### config.mk
export PLATFORM = asap7
export DESIGN_NAME = fetch_unit
export DESIGN_NICKNAME = d
export VERILOG_FILES = /design/src/rtl/cpu_defs_pkg.sv /design/src/rtl/fetch_fifo.sv /design/src/rtl/fetch_unit.sv
export SDC_FILE = /design/constraint.sdc
export NUM_CORES = 1
export LEC_CHECK = 0
export BUFFER_PORTS_ARGS = -buffer_cell BUFx4_ASAP7_75t_R
export CORE_AREA = 1 1 14.3 14.5
export CORNER = WC
export CTS_CLUSTER_SIZE = 28
export DETAILED_ROUTE_END_ITERATION = 10
export DIE_AREA = 0 0 15.3 15.5
export HOLD_SLACK_MARGIN = 2.0
export PLACE_DENSITY = 0.56
export SLEW_MARGIN = 20
export SYNTH_ARGS = -nofsm -noshare
export SYNTH_HDL_FRONTEND = slang
export SYNTH_SLANG_ARGS = --single-unit
### constraint.sdc
# times in ps, capacitances in fF
create_clock -name clk -period 1300 [get_ports clk]
set_input_delay 130 -clock clk [delete_from_list [all_inputs] [get_ports clk]]
set_output_delay 130 -clock clk [all_outputs]
set_load 2 [all_outputs]
### src/rtl/cpu_defs_pkg.sv
// Shared CPU definitions: fetch widths, reset vector and the opcode
// field position that decode also relies on.
package cpu_defs;
  localparam int AWIDTH = 12;
  localparam int DWIDTH = 16;
  localparam logic [AWIDTH-1:0] RESET_VECTOR = 12'h000;
  localparam int OPC_MSB = 15;
  localparam int OPC_LSB = 12;

  typedef logic [OPC_MSB-OPC_LSB:0] opcode_t;

  function automatic opcode_t opcode(input logic [DWIDTH-1:0] w);
    return w[OPC_MSB:OPC_LSB];
  endfunction
endpackage

### src/rtl/fetch_fifo.sv
// Two-entry fetch buffer; head is a register so outputs stay glitch-free.
// Flush beats push and pop; count feeds the fetch credit check.
module fetch_fifo #(
  parameter int W = 28
) (
  input  logic         clk,
  input  logic         rst,
  input  logic         push,
  input  logic         pop,
  input  logic         flush,
  input  logic [W-1:0] din,
  output logic [W-1:0] head,
  output logic [1:0]   count
);
  logic [W-1:0] tail;
  logic         do_pop;
  logic         do_push;

  assign do_pop  = pop && (count != 2'd0);
  assign do_push = push && ((count != 2'd2) || do_pop);

  always_ff @(posedge clk) begin
    if (rst) begin
      count <= 2'd0;
      head  <= '0;
      tail  <= '0;
    end else if (flush) begin
      count <= 2'd0;
    end else begin
      unique case ({do_push, do_pop})
        2'b10: begin
          if (count == 2'd0) head <= din;
          else tail <= din;
          count <= count + 2'd1;
        end
        2'b01: begin
          head  <= tail;
          count <= count - 2'd1;
        end
        2'b11: begin
          if (count == 2'd1) begin
            head <= din;
          end else begin
            head <= tail;
            tail <= din;
          end
        end
        default: ;
      endcase
    end
  end
endmodule

### src/rtl/fetch_unit.sv
// Instruction fetch stage: PC, ROM issue, 2-entry buffer, redirect/flush.
// Optional bubble counter port stall_cnt enabled by FETCH_STALL_CNT_EN.
module fetch_unit #(
  parameter int AWIDTH = cpu_defs::AWIDTH,
  parameter int DWIDTH = cpu_defs::DWIDTH,
  parameter logic [AWIDTH-1:0] RESET_VECTOR = cpu_defs::RESET_VECTOR
) (
  input  logic              clk,
  input  logic              rst,
  input  logic              en_in,
  output logic              rom_en,
  output logic [AWIDTH-1:0] rom_addr,
  input  logic [DWIDTH-1:0] rom_data,
  input  logic              redirect_valid,
  input  logic [AWIDTH-1:0] redirect_addr,
  output logic              inst_valid,
  output logic [DWIDTH-1:0] inst,
  output logic [AWIDTH-1:0] inst_pc,
  input  logic              inst_ready
`ifdef FETCH_STALL_CNT_EN
  ,
  output logic [31:0]       stall_cnt
`endif
);
  localparam int W = AWIDTH + DWIDTH;

  logic [AWIDTH-1:0] pc;
  logic [AWIDTH-1:0] if_pc;
  logic              inflight;
  logic              kill;
  logic              pop;
  logic              push;
  logic              issue;
  logic [1:0]        count;
  logic [2:0]        credit;
  logic [W-1:0]      head;

  assign pop    = inst_valid && inst_ready;
  assign credit = {1'b0, count} + {2'b0, inflight};
  // a redirect empties everything, so it never needs credit
  assign issue  = !rst && en_in &&
                  (redirect_valid || (credit < 3'd2 + {2'b0, pop}));
  assign rom_en   = issue;
  assign rom_addr = (issue && redirect_valid) ? redirect_addr : pc;
  assign push     = inflight && !kill && !redirect_valid;

  fetch_fifo #(.W(W)) u_fifo (
    .clk   (clk),
    .rst   (rst),
    .push  (push),
    .pop   (pop),
    .flush (redirect_valid),
    .din   ({rom_data, if_pc}),
    .head  (head),
    .count (count)
  );

  assign inst_valid     = (count != 2'd0);
  assign {inst, inst_pc} = head;

  always_ff @(posedge clk) begin
    if (rst) begin
      pc       <= RESET_VECTOR;
      if_pc    <= '0;
      inflight <= 1'b0;
      kill     <= 1'b1;
    end else begin
      kill     <= 1'b0;
      inflight <= issue;
      if (issue) if_pc <= rom_addr;
      if (redirect_valid)
        pc <= en_in ? redirect_addr + AWIDTH'(1) : redirect_addr;
      else if (issue)
        pc <= pc + AWIDTH'(1);
    end
  end

`ifdef FETCH_STALL_CNT_EN
  always_ff @(posedge clk) begin
    if (rst) stall_cnt <= '0;
    else if (en_in && !inst_valid) stall_cnt <= stall_cnt + 32'd1;
  end
`endif
endmodule

==> results of run 1 <==
==> cell usage in the layout, fill, tap and decap left out, types with 2 or more instances in the layout <==
master	netlist	layout
AND2x2	10	10
AND3x1	20	20
AND4x1	3	3
AND5x1	3	3
AO21x1	53	52
AOI211x1	29	29
AOI21x1	7	7
BUFx10	0	2
BUFx2	67	8
BUFx4	0	83
BUFx4f	1	4
BUFx6f	3	2
DFFHQNx1	84	84
INVx1	69	68
NAND2x1	45	45
NOR2x1	13	13
NOR3x1	2	2
OA211x2	62	62
OA21x2	9	9
OAI21x1	14	14
OR3x1	11	11
OR4x1	2	2
OR4x2	5	5
XNOR2x2	7	7
XOR2x2	7	7
==> state kept, by name (all words and copies together), names as in the netlist <==
| signal | cells |
|---|---|
| kill | 1 |
| if_pc | 12 |
| u_fifo.head | 28 |
| u_fifo.tail | 28 |
| pc | 12 |
| inflight | 1 |
| u_fifo.count | 2 |
==> layer usage <==
layer | share of wire | routed length (um)
M7 | 0 | 0
M4 | 0.080 | 110
M6 | 0 | 0
M5 | 0.029 | 40
M3 | 0.46 | 631
M2 | 0.43 | 599
==> power groups by stage <==
stage	Clock (mW)	Sequential, mW	Combinational, mW
2_1_floorplan	0	0.0675	0.0154
3_3_place_gp	0	0.0681	0.0208
3_5_place_dp	0	0.0681	0.0210
4_1_cts	0.0373	0.0657	0.0211
5_1_grt	0.0392	0.0658	0.0223
6_report	0.0365	0.0657	0.0211
==> how the worst max path moves through the flow <==
stage	from	end	slack [ps]	cells past startpoint
floorplan	inst_ready	rom_en	799	6
global route	rst	rom_addr[8]	509	8
CTS	rst	rom_addr[11]	491	7
detailed placement	rst	rom_addr[9]	487	7
finish	rst	rom_addr[11]	530	8
global placement	rst	rom_addr[9]	491	7
==> critical path, stage by stage <==
cell and delay [ps]:
BUFx4 87, INVx2 68, BUFx10 59, AND3x1 39, BUFx2 99, NOR2x1 40, AO21x1 46, BUFx4 46
==> cell families after synthesis <==
group | count (synthesis)
AND/OR/NAND/NOR | 117
buffers and inverters | 144
AO/OA/AOI/OAI | 181
flip-flops | 84
XOR/XNOR | 14
==> layout make-up <==
type | instances | area (um2) | share of cell area
Clock buffer | 16 | 1.69 | 0.0225
Inverter | 69 | 3.03 | 0.0404
Multi-Input combinational cell | 312 | 34.5 | 0.460
Sequential cell | 84 | 24.5 | 0.326
Tap cell | 98 | 2.86 | 0.0380
Timing Repair Buffer | 83 | 8.53 | 0.114
==> through the flow <==
| stage | util | instances | hold WS, ps |
|---|---|---|---|
| 6_report | 0.429 | 662 | 85.4 |
| 5_1_grt | 0.429 | 662 | 88.6 |
| 4_1_cts | 0.427 | 660 | 86.2 |
| 3_5_place_dp | 0.418 | 644 | 85.5 |
| 3_3_place_gp | 0.416 | 642 | 85.3 |
| 2_1_floorplan | - | 540 | 82.5 |
==> metrics, run 1 <==
status complete, no violations; Hold Crit Start u_fifo.head[17]$_SDFFE_PP0P_; Top Ports 75; Pre-antenna DRT Iters 4; R2R Setup Slk 705 ps; minimum clock period 770 ps; number of I/O port buffers 74; Comb power frac 0.171; Post-synth top flop DFFHQNx1; total grt overflow 0; Layout Skew 6.07 ps; # fillers 914; postcts setup bufs 0; Sink Count 84; NumNets Final 592; worst skew pair latency 92 ps; placed cell areas 73.1 um2; vias 4,743; post-synthesis sequential area ratio 0.361; Yosys cell types 34; FP Rows 49; vias in the first global route 4,440; number of vias per cell 7.16; setup TNS 0 ps; setup violators final 0; count leader, synth DFFHQNx1; DR WL/cell 2.09 um; P_leak 982 nW; Starting Density 0.387; total track usage 0.0719; RSZ-0062 raised after global routing false; M4 GRT Util 0.0204; share of layout cells above drive strength 1 0.365; setup ws final 530 ps; maxcap violations 0; largest net degree at the start of global routing 49; crit path max fanout 40; Cell Area, Synth 67.8 um2; top cells by area, synth DFFHQNx1 (36%), OA211x2 (11%), AOI211x1 (7.5%), BUFx2 (7.2%), AO21x1 (6.8%); worst r2r src u_fifo.count[0]$_SDFFE_PP0P_; grt peak-use layer M2; WHS Path Cells 1; Worst-Margin Slew 225 ps; pre-CTS setup slack 487 ps; FMAX 1.30 GHz; WL final 1380 um; TritonCTS clock tree built; core area 175 um2; XOR/XNOR Fraction of Synth Area 0.0331; CTS max path bufs 2; Synth top area share 0.361; ys async rst share 0; compound-gate portion of the synthesized area 0.317; Worst-path clk slew 36 ps; Critical Path Start Type input port; R2R Path End u_fifo.head[12]$_SDFFE_PP0P_; Final Max Tran Viols 0; post_cts resized 0; critical path class in -> out; Die Ht 15.5 um; routability congestion estimate 0.532; Net Sw Frac 0.253; Post-Syn Nets 573; Detail Route Antenna Nets 0; leading area contributor after synthesis DFFHQNx1; sequential power share 0.533; max_slew headroom 0.296; first-pass GRT wire length 2220 um; endpoints failing hold 0; Worst Path Arrival 640 ps; required arrival time at the worst endpoint 1170 ps; PwrDens 1640 mW/mm2; synthesized area per cell 0.126 um2; HPWL Detailed 941 um; clock power share 0.296; ANT cells 0; Peak VDD IR 0.000452 V; Worst Hold End u_fifo.head[17]$_SDFFE_PP0P_; Post-route DRC 0; M3 GRT Util 0.131; Die X 15.3 um; Post-Syn Instances 540; Finished Cell Area 75.1 um2; total design power 123 uW; final period utilization 0.592; area delta synth->final 10.8%; drt first-iter violations 164; M2 Use GR 0.180; TritonCTS buffer count 9; Simple-Gate Fraction of Synth Area 0.158; largest family of logic cells by synthesized area compound AO/OA/AOI/OAI gates; Adder-Cell Fraction of Synth Area 0; worst hold path class reg -> reg; CTS H-Tree Depth 3; flop and latch count out of synthesis 84; Yosys warnings 1; hold buffers post-CTS 0; Psw 31.2 uW; Post-synth top cells DFFHQNx1 (84), INVx1 (69), BUFx2 (67), OA211x2 (62), AO21x1 (53); Critical Path Sink Type primary output; internal power 91.2 uW; die area 237 um2; Root Buffer BUFx4; Reg2Reg Depth 6
No activity file was read; power rests on OpenSTA's default activity.
==> run 2, diff against run 1 <==
==> constraint.sdc (replaced) <==
# times in ps, capacitances in fF
create_clock -name clk -period 770 [get_ports clk]
set_input_delay 77 -clock clk [delete_from_list [all_inputs] [get_ports clk]]
set_output_delay 77 -clock clk [all_outputs]
set_load 2 [all_outputs]
==> metrics, run 2 (synthesized netlist as in run 1, its figures left out) <==
status complete, no violations; crit path max fanout 29; DP Cell Count 644; Comb power frac 0.172; Die X 15.3 um; area delta synth->final 10.3%; Sink Count 84; required arrival time at the worst endpoint 836 ps; FP Rows 49; WHS Path Cells 1; drt first-iter violations 157; TritonCTS buffer count 9; first-pass GRT wire length 2140 um; vias 4,673; DR WL/cell 2.04 um; core area 175 um2; Pre-antenna DRT Iters 4; Worst Hold End kill$_DFF_P_; worst r2r src u_fifo.count[0]$_SDFFE_PP0P_; maxcap violations 0; die area 237 um2; CTS H-Tree Depth 3; minimum clock period 587 ps; FMAX 1.70 GHz; critical path's slowest cell DFFHQNx1; DRT M2 WL 569 um; Critical Path Start Type flip-flop; final period utilization 0.762; total grt overflow 0; CTS max path bufs 2; Worst path max stage delay 125 ps; M4 Wirelength 100 um; RSZ-0062 raised after global routing false; non-filler cells, final 661; Top Ports 75; Peak VDD IR 0.000698 V; Die Ht 15.5 um; clock power share 0.282; number of I/O port buffers 74; worst hold path class in -> reg; ANT cells 0; endpoints failing hold 0; HPWL Detailed 935 um; hold buffers post-CTS 0; max_slew headroom 0.296; routability congestion estimate 0.520; setup TNS 0 ps; commonest cells after routing, fill and taps aside DFFHQNx1 (84), BUFx4 (83), INVx1 (68); Worst-Margin Slew 225 ps; DR top layer M5; internal power 149 uW; Worst-path clk slew 37 ps; setup violators final 0; critical path class reg -> reg; Reg2Reg Depth 6; Post-route DRC 0; WL M3 632 um; worst skew pair latency 93 ps; NumNets Final 592; Layout Skew 6.74 ps; Net Sw Frac 0.260; postcts setup bufs 0; number of vias per cell 7.07; share of layout cells above drive strength 1 0.364; Root Buffer BUFx4; Worst Path Arrival 653 ps; Starting Density 0.387; Critical Path Sink Type flip-flop; WL final 1350 um; TritonCTS clock tree built; largest net degree at the start of global routing 47; Hold Crit Start rst; Psw 52.7 uW; CP Cell Sequence NAND2x1, AND2x2, NAND2x1, BUFx2, OA211x2, AOI211x1; PwrDens 2710 mW/mm2; P_leak 978 nW; total track usage 0.0700; sequential power share 0.546; Detail Route Antenna Nets 0; leading cell type in the layout, fill and taps excluded DFFHQNx1; R2R Setup Slk 183 ps; vias in the first global route 4,353; biggest regs u_fifo.head x28, u_fifo.tail x28; Final Max Tran Viols 0; post_cts resized 0; CP most frequent cell NAND2x1; R2R Path End u_fifo.head[27]$_SDFFE_PP0P_
## run 2: changes by cell type in the layout (fill, tap and decap cells not counted), sizes merged
cell and change:
BUF -2, INV +1
## run 2: area by class of cell
cell class | instances | area [um2]
flip-flops and latches | 84 | 24.5
repair buffers | 83 | 8.41
inverters | 69 | 3.03
multi-input cells | 312 | 34.5
fillers | 931 | 100
clock inverters | 1 | 0.0729
clock buffers | 14 | 1.41
well taps | 98 | 2.86
## run 2: power by group through the flow
stage                     combinational [mW]  clock [mW]  sequential, mW
final                                 0.0349      0.0571           0.111
after global routing                  0.0369      0.0615           0.111
after CTS                             0.0351      0.0583           0.111
after detailed placement              0.0350           0           0.115
after global placement                0.0349           0           0.115
after floorplan                       0.0255           0           0.114
## run 2: worst max-delay path: cells and delay by family (launching register included)
family / cells / cell delay [ps]
buffers and inverters: 1 / 80
AOI/OAI and AO/OA: 2 / 81
and+or+nand+nor: 3 / 270
DFF: 1 / 125
## run 2: worst max-delay path by stage
stage | start | endpoint | cells after the start
floorplan | pc[0]$_SDFFE_PP0P_ | pc[11]$_SDFFE_PP0P_ | 8
detailed placement | u_fifo.count[0]$_SDFFE_PP0P_ | u_fifo.head[27]$_SDFFE_PP0P_ | 6
global placement | u_fifo.count[0]$_SDFFE_PP0P_ | u_fifo.head[17]$_SDFFE_PP0P_ | 6
CTS | u_fifo.count[0]$_SDFFE_PP0P_ | u_fifo.head[25]$_SDFFE_PP0P_ | 6
finish | u_fifo.count[0]$_SDFFE_PP0P_ | u_fifo.head[27]$_SDFFE_PP0P_ | 6
global route | u_fifo.count[0]$_SDFFE_PP0P_ | u_fifo.head[21]$_SDFFE_PP0P_ | 6
## run 2: layer usage
metal	track usage	vias to the layer above
M1	-	1866
M5	0.0243	0
M4	0.0211	48
M3	0.131	215
M7	0	-
M2	0.167	2544
M6	0	0
## run 2: metrics by stage
step | setup WS, ps | hold WS [ps] | cell area [um2] | utilization | total power, mW
6_report | 183 | 18.1 | 74.8 | 0.427 | 0.203
5_1_grt | 161 | 9.83 | 74.8 | 0.427 | 0.209
3_5_place_dp | 197 | 84.9 | 73.0 | 0.417 | 0.150
3_3_place_gp | 204 | 85.6 | 73.0 | 0.417 | 0.150
2_1_floorplan | 332 | 61.0 | 67.8 | - | 0.139
4_1_cts | 187 | 14.6 | 74.5 | 0.426 | 0.204
==> run 3, diff against run 2 <==
==> constraint.sdc (replaced) <==
# times in ps, capacitances in fF
create_clock -name clk -period 580 [get_ports clk]
set_input_delay 58 -clock clk [delete_from_list [all_inputs] [get_ports clk]]
set_output_delay 58 -clock clk [all_outputs]
set_load 2 [all_outputs]
==> metrics, run 3 (synthesized netlist as in run 1, its figures left out) <==
status complete, no violations; WL final 1390 um; Layout Skew 6.70 ps; TritonCTS clock tree built; final period utilization 0.920; Post-route DRC 0; hold buffers post-CTS 1; worst hold path class in -> reg; total grt overflow 0; CTS H-Tree Depth 3; Worst path max stage delay 114 ps; DR WL/cell 2.08 um; CP bufs+invs 2; Multi-input gate area 34.5 um2; WL M3 658 um; biggest regs u_fifo.head x28, u_fifo.tail x28; Starting Density 0.387; die area 237 um2; Sink Count 84; vias 4,784; Worst-path clk slew 40 ps; pre-CTS setup slack 113 ps; M4 GRT Util 0.0208; RSZ-0062 raised after global routing false; postcts setup bufs 0; routability congestion estimate 0.518; DRT M2 WL 574 um; minimum clock period 533 ps; Final Max Tran Viols 0; NumNets Final 599; setup TNS 0 ps; PwrDens 3890 mW/mm2; maxcap violations 0; CP Cell Sequence AO21x1, AOI21x1, AO21x1, INVx1, BUFx4; Die Ht 15.5 um; total track usage 0.0726; # fillers 858; number of I/O port buffers 74; commonest cells after routing, fill and taps aside DFFHQNx1 (84), BUFx4 (83), INVx1 (68); M2 Use GR 0.172; first-pass GRT wire length 2230 um; CTS max path bufs 2; Top Ports 75; Root Buffer BUFx4; drt first-iter violations 128; Worst-Margin Slew 236 ps; share of layout cells above drive strength 1 0.373; ANT cells 0; endpoints failing hold 0; max_slew headroom 0.262; CP top delay family compound AO/OA/AOI/OAI gates; Critical Path Start Type flip-flop; worst skew pair latency 96 ps; grt peak-use layer M2; largest net degree at the start of global routing 51; P_leak 1010 nW; area delta synth->final 12.5%; M4 Wirelength 117 um; Critical Path Sink Type primary output; CP most frequent cell AO21x1; FF/Latch Area 24.5 um2; TritonCTS buffer count 9; leading cell type in the layout, fill and taps excluded DFFHQNx1; M3 GRT Util 0.139; Pre-antenna DRT Iters 3; Die X 15.3 um; crit path max fanout 11; Detail Route Antenna Nets 0; HPWL Detailed 971 um; vias in the first global route 4,482; number of vias per cell 7.15; FMAX 1.87 GHz; critical path class reg -> out; critical path's slowest cell DFFHQNx1; FP Rows 49; Worst Path Arrival 475 ps; post_cts resized 0; setup violators final 0; setup ws final 46.6 ps; core area 175 um2; required arrival time at the worst endpoint 522 ps; Peak VDD IR 0.00100 V
run 3: worst reg2reg max path, stage by stage, from the launching register on:
cell and delay, ps:
DFFHQNx1 109, INVx1 37, OR4x1 124, BUFx6f 69, AO21x1 36, OA211x2 54, AOI211x1 23
run 3: final timing paths:
path,start,endpoint,slack [ps],cells past startpoint
worst max-delay path,inflight$_SDFF_PP0_,rom_en,47,5
worst max register to register,u_fifo.count[1]$_SDFFE_PP0P_,u_fifo.head[18]$_SDFFE_PP0P_,101,6
worst min-delay path,rst,kill$_DFF_P_,17,2
worst min register to register,u_fifo.head[24]$_SDFFE_PP0P_,u_fifo.head[24]$_SDFFE_PP0P_,85,1
run 3: per-layer routing:
layer,share of wire,vias to the layer above
M4,0.084,46
M6,0,0
M1,-,1881
M5,0.030,0
M3,0.47,244
M2,0.41,2613
M7,0,-
run 3: layout make-up:
cell class	instances	share of cell area
Multi-Input combinational cell	312	0.453
Sequential cell	84	0.321
Timing Repair Buffer	90	0.120
Inverter	69	0.0398
Tap cell	98	0.0375
Clock buffer	12	0.0250
Clock inverter	4	0.00382
run 3: where the power goes:
group | internal (mW) | switching (mW) | total (mW)
clock network | 0.0536 | 0.0494 | 0.103
registers | 0.141 | 0.00506 | 0.147
logic | 0.0245 | 0.0219 | 0.0471
run 3: per-stage QoR:
step | utilization | instances | power [mW] | area, um2 | hold slack, ps
2_1_floorplan | - | 540 | 0.185 | 67.8 | 42.0
3_3_place_gp | 0.419 | 648 | 0.199 | 73.4 | 85.1
6_report | 0.436 | 669 | 0.297 | 76.3 | 17.2
5_1_grt | 0.436 | 669 | 0.304 | 76.3 | 10.2
4_1_cts | 0.436 | 669 | 0.299 | 76.3 | 13.5
3_5_place_dp | 0.423 | 652 | 0.199 | 74.0 | 85.0
